<file path="src/rtl/seq_restoring_divider_pkg.sv">
// Shared calculator constants: divider state encoding, default datapath width
// and the quotient fill value reported for a zero divisor.
package seq_restoring_divider_pkg;

    localparam int DEFAULT_WIDTH = 8;

    // Each quotient bit is forced to this value when the divisor is zero.
    localparam logic DIV0_FILL_BIT = 1'b1;

    typedef enum logic [1:0] {
        ST_IDLE = 2'b00,
        ST_CALC = 2'b01,
        ST_FIN  = 2'b10
    } div_state_t;

endpackage

</file>
<file path="src/rtl/seq_restoring_divider_trial_subtractor.sv">
// Combinational ripple subtractor (A - B) built from full-subtractor cells.
// Used for the trial subtraction of the divisor from the partial remainder.
module trial_subtractor #(
    parameter int N = 9
) (
    input  logic [N-1:0] A,
    input  logic [N-1:0] B,
    output logic [N-1:0] Diff,
    output logic         BorrowOut
);

    logic [N:0] w_borrow;

    assign w_borrow[0] = 1'b0;

    for (genvar i = 0; i < N; i++) begin : g_cell
        assign Diff[i]       = A[i] ^ B[i] ^ w_borrow[i];
        assign w_borrow[i+1] = (~A[i] & B[i]) | (~(A[i] ^ B[i]) & w_borrow[i]);
    end

    assign BorrowOut = w_borrow[N];

endmodule

</file>
<file path="src/rtl/seq_restoring_divider.sv">
// Unsigned multi-cycle restoring divider: one quotient bit per clock, driven by
// a Start/Busy/Done handshake from the calculator control FSM.
module seq_restoring_divider
    import seq_restoring_divider_pkg::*;
#(
    parameter int WIDTH = DEFAULT_WIDTH
) (
    input  logic             Clk,
    input  logic             Rst,
    input  logic             Start,
    input  logic [WIDTH-1:0] Dividend,
    input  logic [WIDTH-1:0] Divisor,
    output logic             Busy,
    output logic             Done,
    output logic [WIDTH-1:0] Quotient,
    output logic [WIDTH-1:0] Remainder,
    output logic             DivByZero
);

    localparam int CW = (WIDTH > 1) ? $clog2(WIDTH) : 1;

    div_state_t       r_state;
    logic [WIDTH-1:0] r_rem;
    logic [WIDTH-1:0] r_qs;
    logic [WIDTH-1:0] r_divisor;
    logic [CW-1:0]    r_count;
    logic             r_busy;
    logic             r_done;
    logic [WIDTH-1:0] r_quotient;
    logic [WIDTH-1:0] r_remainder;
    logic             r_dbz;

    logic [WIDTH:0]   w_partial;
    logic [WIDTH:0]   w_diff;
    logic             w_borrow;
    logic [WIDTH-1:0] w_next_rem;
    logic [WIDTH-1:0] w_next_qs;
    logic             w_unused_diff_msb;

    // Shift the next dividend bit into the partial remainder before the trial.
    assign w_partial = {r_rem, r_qs[WIDTH-1]};

    trial_subtractor #(
        .N(WIDTH + 1)
    ) u_trial_subtractor (
        .A        (w_partial),
        .B        ({1'b0, r_divisor}),
        .Diff     (w_diff),
        .BorrowOut(w_borrow)
    );

    // A non-borrowing difference is below the divisor, so its MSB is always 0.
    assign w_unused_diff_msb = w_diff[WIDTH];
    assign w_next_rem        = w_borrow ? w_partial[WIDTH-1:0] : w_diff[WIDTH-1:0];
    assign w_next_qs         = {r_qs[WIDTH-2:0], ~w_borrow};

    // NOTE: all state updates use non-blocking assignments so every register
    // samples pre-edge values, independent of statement order.
    always_ff @(posedge Clk or negedge Rst) begin
        if (!Rst) begin
            r_state     <= ST_IDLE;
            r_rem       <= '0;
            r_qs        <= '0;
            r_divisor   <= '0;
            r_count     <= '0;
            r_busy      <= 1'b0;
            r_done      <= 1'b0;
            r_quotient  <= '0;
            r_remainder <= '0;
            r_dbz       <= 1'b0;
        end else begin
            case (r_state)
                ST_IDLE, ST_FIN: begin
                    r_state <= ST_IDLE;
                    r_busy  <= 1'b0;
                    r_done  <= 1'b0;
                    if (Start) begin
                        if (Divisor == '0) begin
                            r_state     <= ST_FIN;
                            r_done      <= 1'b1;
                            r_quotient  <= {WIDTH{DIV0_FILL_BIT}};
                            r_remainder <= Dividend;
                            r_dbz       <= 1'b1;
                        end else begin
                            r_state   <= ST_CALC;
                            r_busy    <= 1'b1;
                            r_rem     <= '0;
                            r_qs      <= Dividend;
                            r_divisor <= Divisor;
                            r_count   <= CW'(WIDTH - 1);
                        end
                    end
                end
                ST_CALC: begin
                    r_rem   <= w_next_rem;
                    r_qs    <= w_next_qs;
                    r_count <= r_count - 1'b1;
                    if (r_count == '0) begin
                        r_state     <= ST_FIN;
                        r_busy      <= 1'b0;
                        r_done      <= 1'b1;
                        r_quotient  <= w_next_qs;
                        r_remainder <= w_next_rem;
                        r_dbz       <= 1'b0;
                    end
                end
                default: begin
                    r_state <= ST_IDLE;
                    r_busy  <= 1'b0;
                    r_done  <= 1'b0;
                end
            endcase
        end
    end

    assign Busy      = r_busy;
    assign Done      = r_done;
    assign Quotient  = r_quotient;
    assign Remainder = r_remainder;
    assign DivByZero = r_dbz;

endmodule

</file>
<file path="config.mk">
export PLATFORM = asap7
export DESIGN_NAME = seq_restoring_divider
export DESIGN_NICKNAME = d
export VERILOG_FILES = /design/src/rtl/seq_restoring_divider_pkg.sv /design/src/rtl/seq_restoring_divider_trial_subtractor.sv /design/src/rtl/seq_restoring_divider.sv
export SDC_FILE = /design/constraint.sdc
export NUM_CORES = 1
export LEC_CHECK = 0
export BUFFER_PORTS_ARGS = -buffer_cell BUFx2_ASAP7_75t_R
export CAP_MARGIN = 10
export CELL_PAD_IN_SITES_DETAIL_PLACEMENT = 1
export CELL_PAD_IN_SITES_GLOBAL_PLACEMENT = 1
export CORE_MARGIN = 1.2
export CORE_UTILIZATION = 48
export CORNER = TC
export CTS_BUF_LIST = BUFx8_ASAP7_75t_R
export CTS_CLUSTER_SIZE = 14
export DETAILED_ROUTE_END_ITERATION = 12
export HOLD_SLACK_MARGIN = 5.0
export PLACE_DENSITY_LB_ADDON = 0.08
export SLEW_MARGIN = 40
export SYNTH_ARGS = -nofsm -noshare
export SYNTH_HDL_FRONTEND = slang
export SYNTH_HIERARCHICAL = 1
export SYNTH_MINIMUM_KEEP_SIZE = 0
export SYNTH_SLANG_ARGS = --single-unit
</file>
<file path="constraint.sdc">
# times in ps, capacitances in fF
create_clock -name Clk -period 790 [get_ports Clk]
set_input_delay 118.5 -clock Clk [delete_from_list [all_inputs] [get_ports Clk]]
set_output_delay 118.5 -clock Clk [all_outputs]
set_load 1 [all_outputs]
</file>
* Word-level counts from Yosys, hierarchy flattened
Index checks and enable logic that the tools add are counted.
** Storage, ports and cells
- Register bits after elaboration :: 48
- Latch bits :: 0
- Memory bits (writable) :: 0
- Bits in read-only memories :: 0
- Output and inout port bits :: 19
- Word-level logic and storage cells :: 114
- Memories :: 0
** Operators by class
- Add/sub/neg operators :: 1
- $mul :: 0
- Divide/modulo/power cells :: 0
- Magnitude comparators :: 0
- Eq/ne operators :: 6
- Shift operators :: 0
- Muxes and demuxes :: 33
- Bitwise operators :: 56
- Reductions and logical operators :: 8
** Operators by type and width (count)
- 2-to-1 mux 8 bit :: 11
- one-hot mux 8 bit (2 select lines) :: 4
- NOT 1 bit :: 18
- AND 1 bit :: 16
- XOR 1 bit :: 15
- zero test 8 bit :: 1
- 2-to-1 mux 1 bit :: 8
- inequality test 2 bit, second input constant :: 4
- OR 1 bit :: 7
- 2-to-1 mux 2 bit :: 3
- 2-to-1 mux 3 bit :: 2
- one-hot mux 1 bit (2 select lines) :: 3
- one-hot mux 3 bit (2 select lines) :: 1
- AND reduction 3 bit :: 2
- one-hot mux 2 bit (2 select lines) :: 1
- AND reduction 4 bit :: 1
- zero test 3 bit :: 1
- subtractor 3 x 1 -> 3 bit, second input constant :: 1
- equality test 2 x 1 -> 1 bit, second input constant :: 1
- equality test 2 bit, second input constant :: 1
- zero test 2 bit :: 1
- nonzero test 2 bit :: 1
- OR reduction 2 bit :: 1

* Depth between registers and ports, before layout
Gate-level depths: netlist of run 1.
- Depth in word-level cells :: 20
- Depth in mapped cells :: 24
- Gate-level depth less buffers :: 23

* By module
Netlist of run 1, hierarchy kept.
** Modules (own cells, without submodules)
- seq_restoring_divider :: instances 1, cells each 269, area an instance 37.223 um^2, sequential area each 17.438 um^2
- trial_subtractor :: instances 1, cells each 27, area an instance 2.639 um^2, sequential area each 0.000 um^2

* Worst setup path after synthesis of run 1
Ideal clock, no wire load.
- Path kind :: flip-flop to flip-flop
- Start :: register r_qs[7]
- End :: register r_rem[1]
- Setup time :: 26.9 ps
- Data arrival time :: 551.7 ps
- Path slack :: 211.3 ps
- Stages on the path, launching flop included :: 25
- Path buffers :: 1
- Clock period less this slack :: 578.7 ps
- Cells stage by stage :: DFFASRHQNx1 INVx1 INVx1 AND2x2 FAx1 INVx1 FAx1 INVx1 FAx1 INVx1 FAx1 INVx1 FAx1 INVx1 FAx1 INVx1 FAx1 INVx1 FAx1 INVx1 BUFx2 INVx1 NAND2x1 AO21x1 OAI21x1
** On the way
- Longest elaborated chain between the ends :: 19
** Ends and longest elaborated chain
- start, declared :: line seq_restoring_divider.sv:24 : logic [WIDTH-1:0] r_qs;
- start signal, assigned :: line seq_restoring_divider.sv:88 : r_qs <= Dividend;
- start signal, assigned :: line seq_restoring_divider.sv:96 : r_qs <= w_next_qs;
- NOT 1 bit :: line seq_restoring_divider_trial_subtractor.sv:18 : assign w_borrow[i+1] = (~A[i] & B[i]) | (~(A[i] ^ B[i]) & w_borrow[i]);
- AND 1 bit (2 in a row) :: line seq_restoring_divider_trial_subtractor.sv:18
- OR 1 bit :: line seq_restoring_divider_trial_subtractor.sv:18
- AND 1 bit :: line seq_restoring_divider_trial_subtractor.sv:18
- OR 1 bit :: line seq_restoring_divider_trial_subtractor.sv:18
- AND 1 bit :: line seq_restoring_divider_trial_subtractor.sv:18
- OR 1 bit :: line seq_restoring_divider_trial_subtractor.sv:18
- AND 1 bit :: line seq_restoring_divider_trial_subtractor.sv:18
- [... 3 more ...]
- AND 1 bit :: line seq_restoring_divider_trial_subtractor.sv:18
- OR 1 bit :: line seq_restoring_divider_trial_subtractor.sv:18
- AND 1 bit :: line seq_restoring_divider_trial_subtractor.sv:18
- OR 1 bit :: line seq_restoring_divider_trial_subtractor.sv:18
- AND 1 bit :: line seq_restoring_divider_trial_subtractor.sv:18
- via w_borrow :: line seq_restoring_divider.sv:35 : logic w_borrow;
- 2-to-1 mux 8 bit :: line seq_restoring_divider.sv:54 : assign w_next_rem = w_borrow ? w_partial[WIDTH-1:0] : w_diff[WIDTH-1:0];
- one-hot mux 8 bit (2 select lines) :: line seq_restoring_divider.sv:72 : case (r_state)
- end signal, assigned :: line seq_restoring_divider.sv:95 : r_rem <= w_next_rem;
- end, declared :: line seq_restoring_divider.sv:23 : logic [WIDTH-1:0] r_rem;
The timed path passes the listed nets, and every way through them passes these cells.
A chain may end at the register's enable or synchronous reset.

* Worst setup path after layout of run 1
- Start :: register r_qs[7]
- End :: register r_remainder[1] (netlist: Remainder[1])
** On the way
- Longest elaborated chain between the ends :: 20
** Ends and longest elaborated chain
- NOT 1 bit :: line seq_restoring_divider_trial_subtractor.sv:18
- AND 1 bit (2 in a row) :: line seq_restoring_divider_trial_subtractor.sv:18
- OR 1 bit :: line seq_restoring_divider_trial_subtractor.sv:18
- AND 1 bit :: line seq_restoring_divider_trial_subtractor.sv:18
- OR 1 bit :: line seq_restoring_divider_trial_subtractor.sv:18
- AND 1 bit :: line seq_restoring_divider_trial_subtractor.sv:18
- OR 1 bit :: line seq_restoring_divider_trial_subtractor.sv:18
- AND 1 bit :: line seq_restoring_divider_trial_subtractor.sv:18
- [... 4 more ...]
- OR 1 bit :: line seq_restoring_divider_trial_subtractor.sv:18
- AND 1 bit :: line seq_restoring_divider_trial_subtractor.sv:18
- OR 1 bit :: line seq_restoring_divider_trial_subtractor.sv:18
- AND 1 bit :: line seq_restoring_divider_trial_subtractor.sv:18
- via w_borrow :: line seq_restoring_divider.sv:35
- 2-to-1 mux 8 bit :: line seq_restoring_divider.sv:54
- 2-to-1 mux 8 bit :: line seq_restoring_divider.sv:98 : if (r_count == '0) begin
- one-hot mux 8 bit (2 select lines) :: line seq_restoring_divider.sv:72
- end signal, assigned :: line seq_restoring_divider.sv:82 : r_remainder <= Dividend;
- end signal, assigned :: line seq_restoring_divider.sv:103 : r_remainder <= w_next_rem;
- end, declared :: line seq_restoring_divider.sv:30 : logic [WIDTH-1:0] r_remainder;
The timed path passes the listed nets, and every way through them passes these cells. The select of a mux whose other input is x is not followed.

==> impl_metrics.yaml, run 1 <==
setup_path:
  slowest_delay_ps: 68
  end_kind: "flip-flop"
  r2r_start: "r_qs[7]"
  timing_worst_setup_path_type: "flip-flop to flip-flop"
  cp_num_buf_inv: 11
  crit_path_start_kind: "flip-flop"
  critical-path-top-delay-family: "buffers and inverters"
  path_cells: "INVx1 > INVx1 > AND2x2 > FAx1 > INVx1 > FAx1 > INVx1 > FAx1 > INVx1 > FAx1 > INVx1 > FAx1 > INVx1 > FAx1 > INVx1 > FAx1 > INVx1 > FAx1 > INVx1 > INVx1 > NAND2x1 > AO31x2 > OAI21x1"
  crit_cells: 23
  slowest_stage: "INVx1"
  crit_top_cell: "INVx1"
  cp_max_fo: 10
  cp-startpoint: "r_qs[7]"
  crit_arrival_ps: 648
  reg2reg_depth: 23
  crit_required_ps: 816
clock_network:
  ctsHoldBuffers: 0
  clkSlewWorstSetupHoldPaths_ps: 17
  post-cts-setup-buffers: 0
  cts_made_buffers: 5
  clk_latency_ps: 49
  root_buffer: "BUFx8"
  h-tree-depth: 2
  cts_sinks: 46
  cts_tree: "built"
  ctsResizeCount: 0
  cts_buffer_depth: 2
hold_path:
  holdCritStartpoint: "r_rem[2]"
  hp-class: "flip-flop to flip-flop"
  hold_depth: 1
cells_and_area:
  multi_input_area_um2: 17.7
  mostFrequentLayoutCells: "72 x INVx1, 46 x DFFASRHQNx1, 46 x TIEHIx1, 37 x BUFx2"
  final_common_cell: "INVx1"
  final_area_um2: 46.8
  fin_cells: 441
  final_util: 0.582
  fill_cells: 604
  layout-drive-gt1-share: 0.253
  nets: 401
  diodes: 0
  seq_area_um2: 17.4
  area_growth_pct: 17.4
detailed_routing:
  firstDrtPassIters: 4
  route.detailed.drc: 0
  ant_nets: 0
  viasPerCell: 5.95
  drt_iter0_drc: 64
  vias: 2625
  wl_per_cell_um: 1.63
  wirelength_um: 720
power_and_ir_drop:
  combPwrFrac: 0.579
  p_per_area_nw_per_um2: 9640
  leakage_nw: 29.2
  vdd_ir_drop_max_mv: 1.94
  p_int_mw: 0.261
  power_frac_clock: 0.110
  swShare: 0.421
  p_seq_frac: 0.311
  switching_power_mw: 0.190
placed_design:
  dp_hpwl_um: 580
  portBuffers: 37
  placed_area_um2: 45.6
  gp_congestion: 0.537
  dp_slack_ps: 168
  dp_cells: 433
floorplan:
  core_um2: 80.4
  start_util: 0.496
  rows: 33
  dieWidth_um: 11.5
  fp.dieArea_um2: 133
  io_pins: 38
  die_h_um: 11.5
sta:
  finalHoldViolCount: 0
  worstMarginPinSlew_ps: 152
  rsz0062_at_grt: "false"
  clock_skew_ps: 3.12
  finalCriticalPeriod_ps: 622
  fin_crit_sh: 0.787
  maxSlewHeadroom: 0.526
  tns_ps: 0
  max_freq_mhz: 1610
  setup_viol: 0
  slew_viol_final: 0
  setup_ws_ps: 168
grt:
  grt_pass1_wl_um: 1240
  grt_max_degree: 37
  grt_pass1_vias: 2595
  track_usage: 0.0696
  grt.overflow.total: 0
synth:
  synth.distinct_cells: 27
  synth_area_um2: 39.9
  ys_warn_count: 33
  syn_avg_cell_area_um2: 0.135
  ys_seq_area_frac: 0.437
  synthCells: 296
  ys_ff_latch: 46
job:
  drv_cap: 0
outcome:
  status: "completed"
worst reg2reg max path, delay by kind of cell (launching register included):
kind                     cells  stage delay (ps)
AO/OA/AOI/OAI                2               39
buffers and inverters       11              274
adder cells (fa/ha/maj)      8              177
AND/OR/NAND/NOR              2               49
flip-flops                   1               62
routing by layer:
layer,share of wire,global-route usage,wire (um),up-vias
M7,0,0,0,-
M6,0,0,0,0
M5,0.024,0.0169,17,0
M4,0.061,0.0208,44,18
M3,0.49,0.137,353,95
M2,0.42,0.166,304,1493
M1,-,-,-,1019
flip-flops by register name (all words and copies together), names as in the netlist:
register and cells:
r_qs 8, r_state 2, r_count 3, Remainder 8, r_divisor 8, Quotient 8, DivByZero 1, r_rem 8
kinds of logic (layout without fill, tap and decap cells):
| family | count (synthesis) | count (layout) | synth area share |
|---|---|---|---|
| XOR/XNOR | 1 | 1 | 0.00439 |
| other | 2 | 47 | 0.00219 |
| adder cells (fa/ha/maj) | 8 | 8 | 0.0410 |
| buffers and inverters | 87 | 121 | 0.116 |
| flip-flops | 46 | 46 | 0.437 |
| AO/OA/AOI/OAI | 90 | 90 | 0.259 |
| AND/OR/NAND/NOR | 62 | 62 | 0.140 |
metrics by stage:
stage	power (mW)	hold WS [ps]
global route	0.471	57.5
global placement	0.402	56.3
finish	0.451	55.7
detailed placement	0.405	56.7
CTS	0.455	56.3
floorplan	0.371	54.8
cells in the mapped netlist (all sizes together):
master / number / area (um^2)
INV: 73 / 3.21
DFFASRHQN: 46 / 17.4
NAND2: 27 / 2.42
AO21: 26 / 2.27
OA21: 26 / 2.65
OAI21: 19 / 2.22
BUF: 14 / 1.40
AND3: 12 / 1.05
AND2: 9 / 0.787
AOI21: 9 / 1.05
OR3: 9 / 0.787
AO31: 8 / 1.87
FA: 8 / 1.63
OR4: 2 / 0.204
AND4: 1 / 0.102
NAND3: 1 / 0.160
NOR2: 1 / 0.0875
OA211: 1 / 0.117
OA33: 1 / 0.146
TIEHI: 1 / 0.0437
TIELO: 1 / 0.0437
XOR2: 1 / 0.175
layout make-up:
class                   instances  area share
multi-input cells             161       0.379
inverters                      73      0.0685
clock buffers                   6      0.0224
repair buffers                 40      0.0695
clock inverters                 2     0.00312
well taps                      66      0.0411
flip-flops and latches         46       0.373
tie cells                      47      0.0439
worst paths after layout:
| kind | endpoint | slack [ps] |
|---|---|---|
| max reg2reg | Remainder[1] | 168 |
| min reg2reg | r_rem[2] | 56 |
| min in group asynchronous | Quotient[7] | 67 |
| max in group asynchronous | r_rem[3] | 660 |
| max | Remainder[1] | 168 |
| min | r_rem[2] | 56 |
power groups by stage:
| stage | logic (mW) | registers, mW | clock network (mW) |
|---|---|---|---|
| after floorplan | 0.234 | 0.137 | 0 |
| after global placement | 0.260 | 0.141 | 0 |
| after detailed placement | 0.263 | 0.142 | 0 |
| after CTS | 0.264 | 0.140 | 0.0506 |
| after global routing | 0.277 | 0.142 | 0.0524 |
| final | 0.261 | 0.140 | 0.0498 |
No activity file was read; power rests on OpenSTA's default activity.
==> run 2: changes to the inputs <==
--- a/config.mk
+++ b/config.mk
@@ -10,7 +10,7 @@
 export CELL_PAD_IN_SITES_DETAIL_PLACEMENT = 1
 export CELL_PAD_IN_SITES_GLOBAL_PLACEMENT = 1
 export CORE_MARGIN = 1.2
-export CORE_UTILIZATION = 48
+export CORE_UTILIZATION = 43
 export CORNER = TC
 export CTS_BUF_LIST = BUFx8_ASAP7_75t_R
 export CTS_CLUSTER_SIZE = 14
==> constraint.sdc (replaced) <==
# times in ps, capacitances in fF
create_clock -name Clk -period 550 [get_ports Clk]
set_input_delay 82.5 -clock Clk [delete_from_list [all_inputs] [get_ports Clk]]
set_output_delay 82.5 -clock Clk [all_outputs]
set_load 1 [all_outputs]
==> impl_metrics.yaml, run 2 (synthesis results as in run 1) <==
grt:
  grt.overflow.total: 0
  grt_max_degree: 36
  track_usage: 0.0673
  grt_pass1_vias: 2597
  grt_pass1_wl_um: 1290
clock_network:
  root_buffer: "BUFx8"
  cts_tree: "built"
  cts_made_buffers: 5
  clk_latency_ps: 49
  cts_buffer_depth: 2
  clkSlewWorstSetupHoldPaths_ps: 17
  cts_sinks: 46
  h-tree-depth: 2
detailed_routing:
  m4_length_um: 43
  vias: 2614
  route.detailed.drc: 0
  wirelength_um: 767
  viasPerCell: 5.83
  wl_m3_um: 378
  drt_iter0_drc: 65
  wl_m2_um: 324
  firstDrtPassIters: 2
  ant_nets: 0
  wl_per_cell_um: 1.71
setup_path:
  crit_top_cell: "INVx1"
  r2r_start: "r_qs[7]"
  reg2reg_depth: 23
  slowest_stage: "DFFASRHQNx1"
  cp_num_buf_inv: 11
  end_kind: "flip-flop"
  regToRegEndpoint: "Remainder[7]"
  reg2reg_slack_ps: 14
  crit_required_ps: 577
  critical-path-top-delay-family: "buffers and inverters"
  slowest_delay_ps: 62
  path_cells: "INVx1 > INVx1 > AND2x2 > FAx1 > INVx1 > FAx1 > INVx1 > FAx1 > INVx1 > FAx1 > INVx1 > FAx1 > INVx1 > FAx1 > INVx1 > FAx1 > INVx1 > FAx1 > INVx2 > INVx3 > NAND2x1 > AO31x2 > OAI21x1"
  crit_path_start_kind: "flip-flop"
  cp_max_fo: 4
  cp-startpoint: "r_qs[7]"
  crit_arrival_ps: 564
  crit_cells: 23
  timing_worst_setup_path_type: "flip-flop to flip-flop"
  endpoint: "Remainder[7]"
cells_and_area:
  final_util: 0.524
  fill_cells: 652
  diodes: 0
  nets: 404
  layout-drive-gt1-share: 0.267
  final_area_um2: 47.3
  area_growth_pct: 18.8
  final_common_cell: "INVx1"
  mostFrequentLayoutCells: "70 x INVx1, 46 x DFFASRHQNx1, 46 x TIEHIx1, 37 x BUFx2"
  fin_cells: 448
floorplan:
  die_h_um: 12.0
  rows: 35
  io_pins: 38
  fp.dieArea_um2: 145
  dieWidth_um: 12.0
  core_um2: 90.3
  start_util: 0.441
sta:
  slew_viol_final: 0
  hold_ws_ps: 34.1
  finalCriticalPeriod_ps: 536
  rsz0062_at_grt: "true"
  clock_skew_ps: 2.91
  setup_ws_ps: 13.6
  tns_ps: 0
  finalHoldViolCount: 0
  max_freq_mhz: 1860
  setup_viol: 0
  maxSlewHeadroom: 0.519
  worstMarginPinSlew_ps: 154
  fin_crit_sh: 0.975
job:
  drv_cap: 0
placed_design:
  placed_area_um2: 45.9
  dp_cells: 439
  dp_hpwl_um: 609
  dp_slack_ps: 11.1
  gp_congestion: 0.537
  portBuffers: 37
outcome:
  status: "completed"
power_and_ir_drop:
  vdd_ir_drop_max_mv: 2.74
  leakage_nw: 29.8
  power_mw: 0.663
  p_per_area_nw_per_um2: 14000
hold_path:
  hp-class: "input pin to async pin"
==> run 2: repair_timing <==
| item | CTS | global route |
|---|---|---|
| gates resized for setup | 0 | 5 |
| setup buffers | 0 | 0 |
| setup endpoints to repair | 0 | 18 |
| hold buffers | 0 | 0 |
==> run 2: worst min path at each step <==
stage          startpoint           to  slack [ps]  cells after the start
2_1_floorplan    r_rem[0]     r_rem[0]          55                      1
3_3_place_gp     r_rem[1]     r_rem[1]          56                      1
3_5_place_dp     r_rem[7]     r_rem[7]          57                      1
4_1_cts               Rst  Quotient[7]          35                      1
5_1_grt               Rst  Quotient[7]          33                      1
6_report              Rst  Quotient[7]          34                      1
==> run 2: power breakdown <==
part	switching [mW]	total, mW	internal, mW
combinational	0.216	0.390	0.174
clock	0.0332	0.0718	0.0386
sequential	0.0316	0.201	0.170
total	0.281	0.663	0.382
==> run 2: layout make-up <==
cell class                      count  area, um^2  area share
Clock inverter                      2       0.146     0.00308
Tap cell                           70        2.04      0.0431
Sequential cell                    46        17.4       0.368
Tie cell                           47        2.06      0.0434
Timing Repair inverter              1      0.0729     0.00154
Inverter                           73        3.27      0.0690
Clock buffer                        6        1.05      0.0222
Timing Repair Buffer               42        3.48      0.0736
Multi-Input combinational cell    161        17.8       0.376
==> run 2: routing by layer <==
metal	vias to the layer above	track usage	share of wire
M7	-	0	0
M6	0	0	0
M5	0	0.0176	0.026
M4	22	0.0214	0.056
M3	75	0.130	0.49
M2	1492	0.161	0.42
M1	1025	-	-
==> run 2: worst register-to-register path: cells and delay by family (launching register included) <==
family	cells	stage delay, ps
and+or+nand+nor	2	36
buffers and inverters	11	194
adders and majority gates	8	187
DFF	1	62
AOI/OAI and AO/OA	2	37
==> run 3: changes to the inputs <==
--- a/config.mk
+++ b/config.mk
@@ -10,13 +10,15 @@
 export CELL_PAD_IN_SITES_DETAIL_PLACEMENT = 1
 export CELL_PAD_IN_SITES_GLOBAL_PLACEMENT = 1
 export CORE_MARGIN = 1.2
-export CORE_UTILIZATION = 43
+export CORE_UTILIZATION = 42
 export CORNER = TC
-export CTS_BUF_LIST = BUFx8_ASAP7_75t_R
+export CTS_BUF_LIST = BUFx16f_ASAP7_75t_R
 export CTS_CLUSTER_SIZE = 14
 export DETAILED_ROUTE_END_ITERATION = 12
+export GPL_ROUTABILITY_DRIVEN = 0
 export HOLD_SLACK_MARGIN = 5.0
 export PLACE_DENSITY_LB_ADDON = 0.08
+export SETUP_SLACK_MARGIN = 10.0
 export SLEW_MARGIN = 40
 export SYNTH_ARGS = -nofsm -noshare
 export SYNTH_HDL_FRONTEND = slang
==> impl_metrics.yaml, run 3 (synthesis results as in run 1) <==
cells_and_area:
  nets: 408
  multi_input_area_um2: 17.8
  layout-drive-gt1-share: 0.277
  fill_cells: 661
  seq_area_um2: 17.4
  diodes: 0
  mostFrequentLayoutCells: "70 x INVx1, 46 x DFFASRHQNx1, 46 x TIEHIx1, 38 x BUFx2"
  area_growth_pct: 21.3
  fin_cells: 452
  final_common_cell: "INVx1"
power_and_ir_drop:
  swShare: 0.411
  p_per_area_nw_per_um2: 14600
  switching_power_mw: 0.290
  leakage_nw: 31.5
  combPwrFrac: 0.566
  vdd_ir_drop_max_mv: 3.24
  power_mw: 0.705
  p_seq_frac: 0.287
  power_frac_clock: 0.147
  p_int_mw: 0.415
setup_path:
  cp_num_buf_inv: 11
  crit_arrival_ps: 547
  crit_top_cell: "INVx1"
  timing_worst_setup_path_type: "flip-flop to flip-flop"
  path_cells: "INVx1 > INVx1 > AND2x2 > FAx1 > INVx1 > FAx1 > INVx1 > FAx1 > INVx1 > FAx1 > INVx1 > FAx1 > INVx1 > FAx1 > INVx1 > FAx1 > INVx1 > FAx1 > INVx2 > INVx2 > NAND2x1 > AO31x2 > OAI21x1"
  cp_max_fo: 4
  crit_path_start_kind: "flip-flop"
  end_kind: "flip-flop"
  reg2reg_slack_ps: 18
  slowest_stage: "DFFASRHQNx1"
  slowest_delay_ps: 60
  critical-path-top-delay-family: "buffers and inverters"
  crit_required_ps: 566
job:
  drv_cap: 0
sta:
  maxSlewHeadroom: 0.518
  finalCriticalPeriod_ps: 532
  fin_crit_sh: 0.966
  rsz0062_at_grt: "true"
  slew_viol_final: 0
  setup_viol: 0
  finalHoldViolCount: 0
  max_freq_mhz: 1880
  clock_skew_ps: 3.22
  worstMarginPinSlew_ps: 154
detailed_routing:
  wl_per_cell_um: 1.72
  route.detailed.drc: 0
  wirelength_um: 779
  drt_iter0_drc: 89
  vias: 2683
  firstDrtPassIters: 4
  viasPerCell: 5.94
  ant_nets: 0
placed_design:
  dp_hpwl_um: 600
  portBuffers: 37
  dp_cells: 439
clock_network:
  cts_tree: "built"
  cts_buffer_depth: 2
  clkSlewWorstSetupHoldPaths_ps: 12
  h-tree-depth: 2
  clk_latency_ps: 41
  ctsHoldBuffers: 0
  cts_made_buffers: 5
  root_buffer: "BUFx16f"
  cts_sinks: 46
outcome:
  status: "completed"
floorplan:
  start_util: 0.436
  io_pins: 38
  dieWidth_um: 12.1
  fp.dieArea_um2: 147
  core_um2: 91.3
  die_h_um: 12.1
  rows: 35
hold_path:
  hp-class: "input pin to async pin"
grt:
  grt_pass1_vias: 2605
  grt.overflow.total: 0
  grt_max_degree: 37
  track_usage: 0.0676
  grt_pass1_wl_um: 1300
run 3: changes by cell type in the layout (fill, tap and decap cells not counted), moves of 2 or more:
cell and change:
BUFx8 -6, BUFx3 +3, BUFx16f +5, INVx2 +2
run 3: stage by stage:
| step | setup TNS [ps] | worst slack [ps] | instance area [um^2] | hold slack [ps] | util |
|---|---|---|---|---|---|
| global placement | 0 | 28.4 | 45.5 | 56.1 | 0.498 |
| detailed placement | 0 | 19.5 | 46.0 | 56.8 | 0.503 |
| floorplan | 0 | 12.0 | 41.9 | 54.8 | - |
| CTS | 0 | 14.0 | 47.8 | 45.6 | 0.523 |
| global route | -146 | -10.3 | 48.4 | 43.3 | 0.529 |
| finish | 0 | 18.4 | 48.4 | 44.2 | 0.529 |
run 3: per-layer routing:
layer	vias to the layer above	global-route usage	routed length (um)
M7	-	0	0
M6	0	0	0
M5	0	0.0165	17
M4	18	0.0201	49
M3	99	0.134	383
M2	1533	0.159	328
M1	1033	-	-
run 3: area by class of cell:
class | instances | share of cell area
repair inverters | 1 | 0.00121
well taps | 70 | 0.0422
clock buffers | 5 | 0.0332
clock inverters | 3 | 0.00422
tie cells | 47 | 0.0425
multi-input cells | 161 | 0.369
inverters | 73 | 0.0675
flip-flops and latches | 46 | 0.361
repair buffers | 46 | 0.0796
run 3: path summary, 6_finish.rpt:
check                      startpoint           end  cells past startpoint
setup / recovery              r_qs[7]  Remainder[3]                     23
hold / removal                    Rst   Quotient[6]                      1
setup reg to reg              r_qs[7]  Remainder[3]                     23
hold reg to reg              r_rem[7]      r_rem[7]                      1
max in group asynchronous         Rst      r_rem[1]                      2
min in group Clk             r_rem[7]      r_rem[7]                      1
run 3: power by group through the flow:
stage	Combinational (mW)	Clock, mW	Sequential [mW]
global route	0.425	0.108	0.206
global placement	0.379	0	0.204
floorplan	0.339	0	0.197
finish	0.399	0.104	0.202
detailed placement	0.386	0	0.204
CTS	0.387	0.105	0.203
run 3: worst register-to-register path: stages (launching register included):
cell	delay, ps
DFFASRHQNx1	60
INVx1	17
INVx1	9
AND2x2	21
FAx1	20
INVx1	17
FAx1	22
INVx1	17
FAx1	23
INVx1	18
FAx1	23
INVx1	17
FAx1	22
INVx1	17
FAx1	22
INVx1	17
FAx1	23
INVx1	17
FAx1	28
INVx2	25
INVx2	21
NAND2x1	16
AO31x2	25
OAI21x1	11
run 3: timing repair:
item | CTS | global route
setup buffers | 0 | 3
endpoints found under the setup margin | 0 | 18
resized for setup | 0 | 5
hold endpoints to repair | 0 | 0
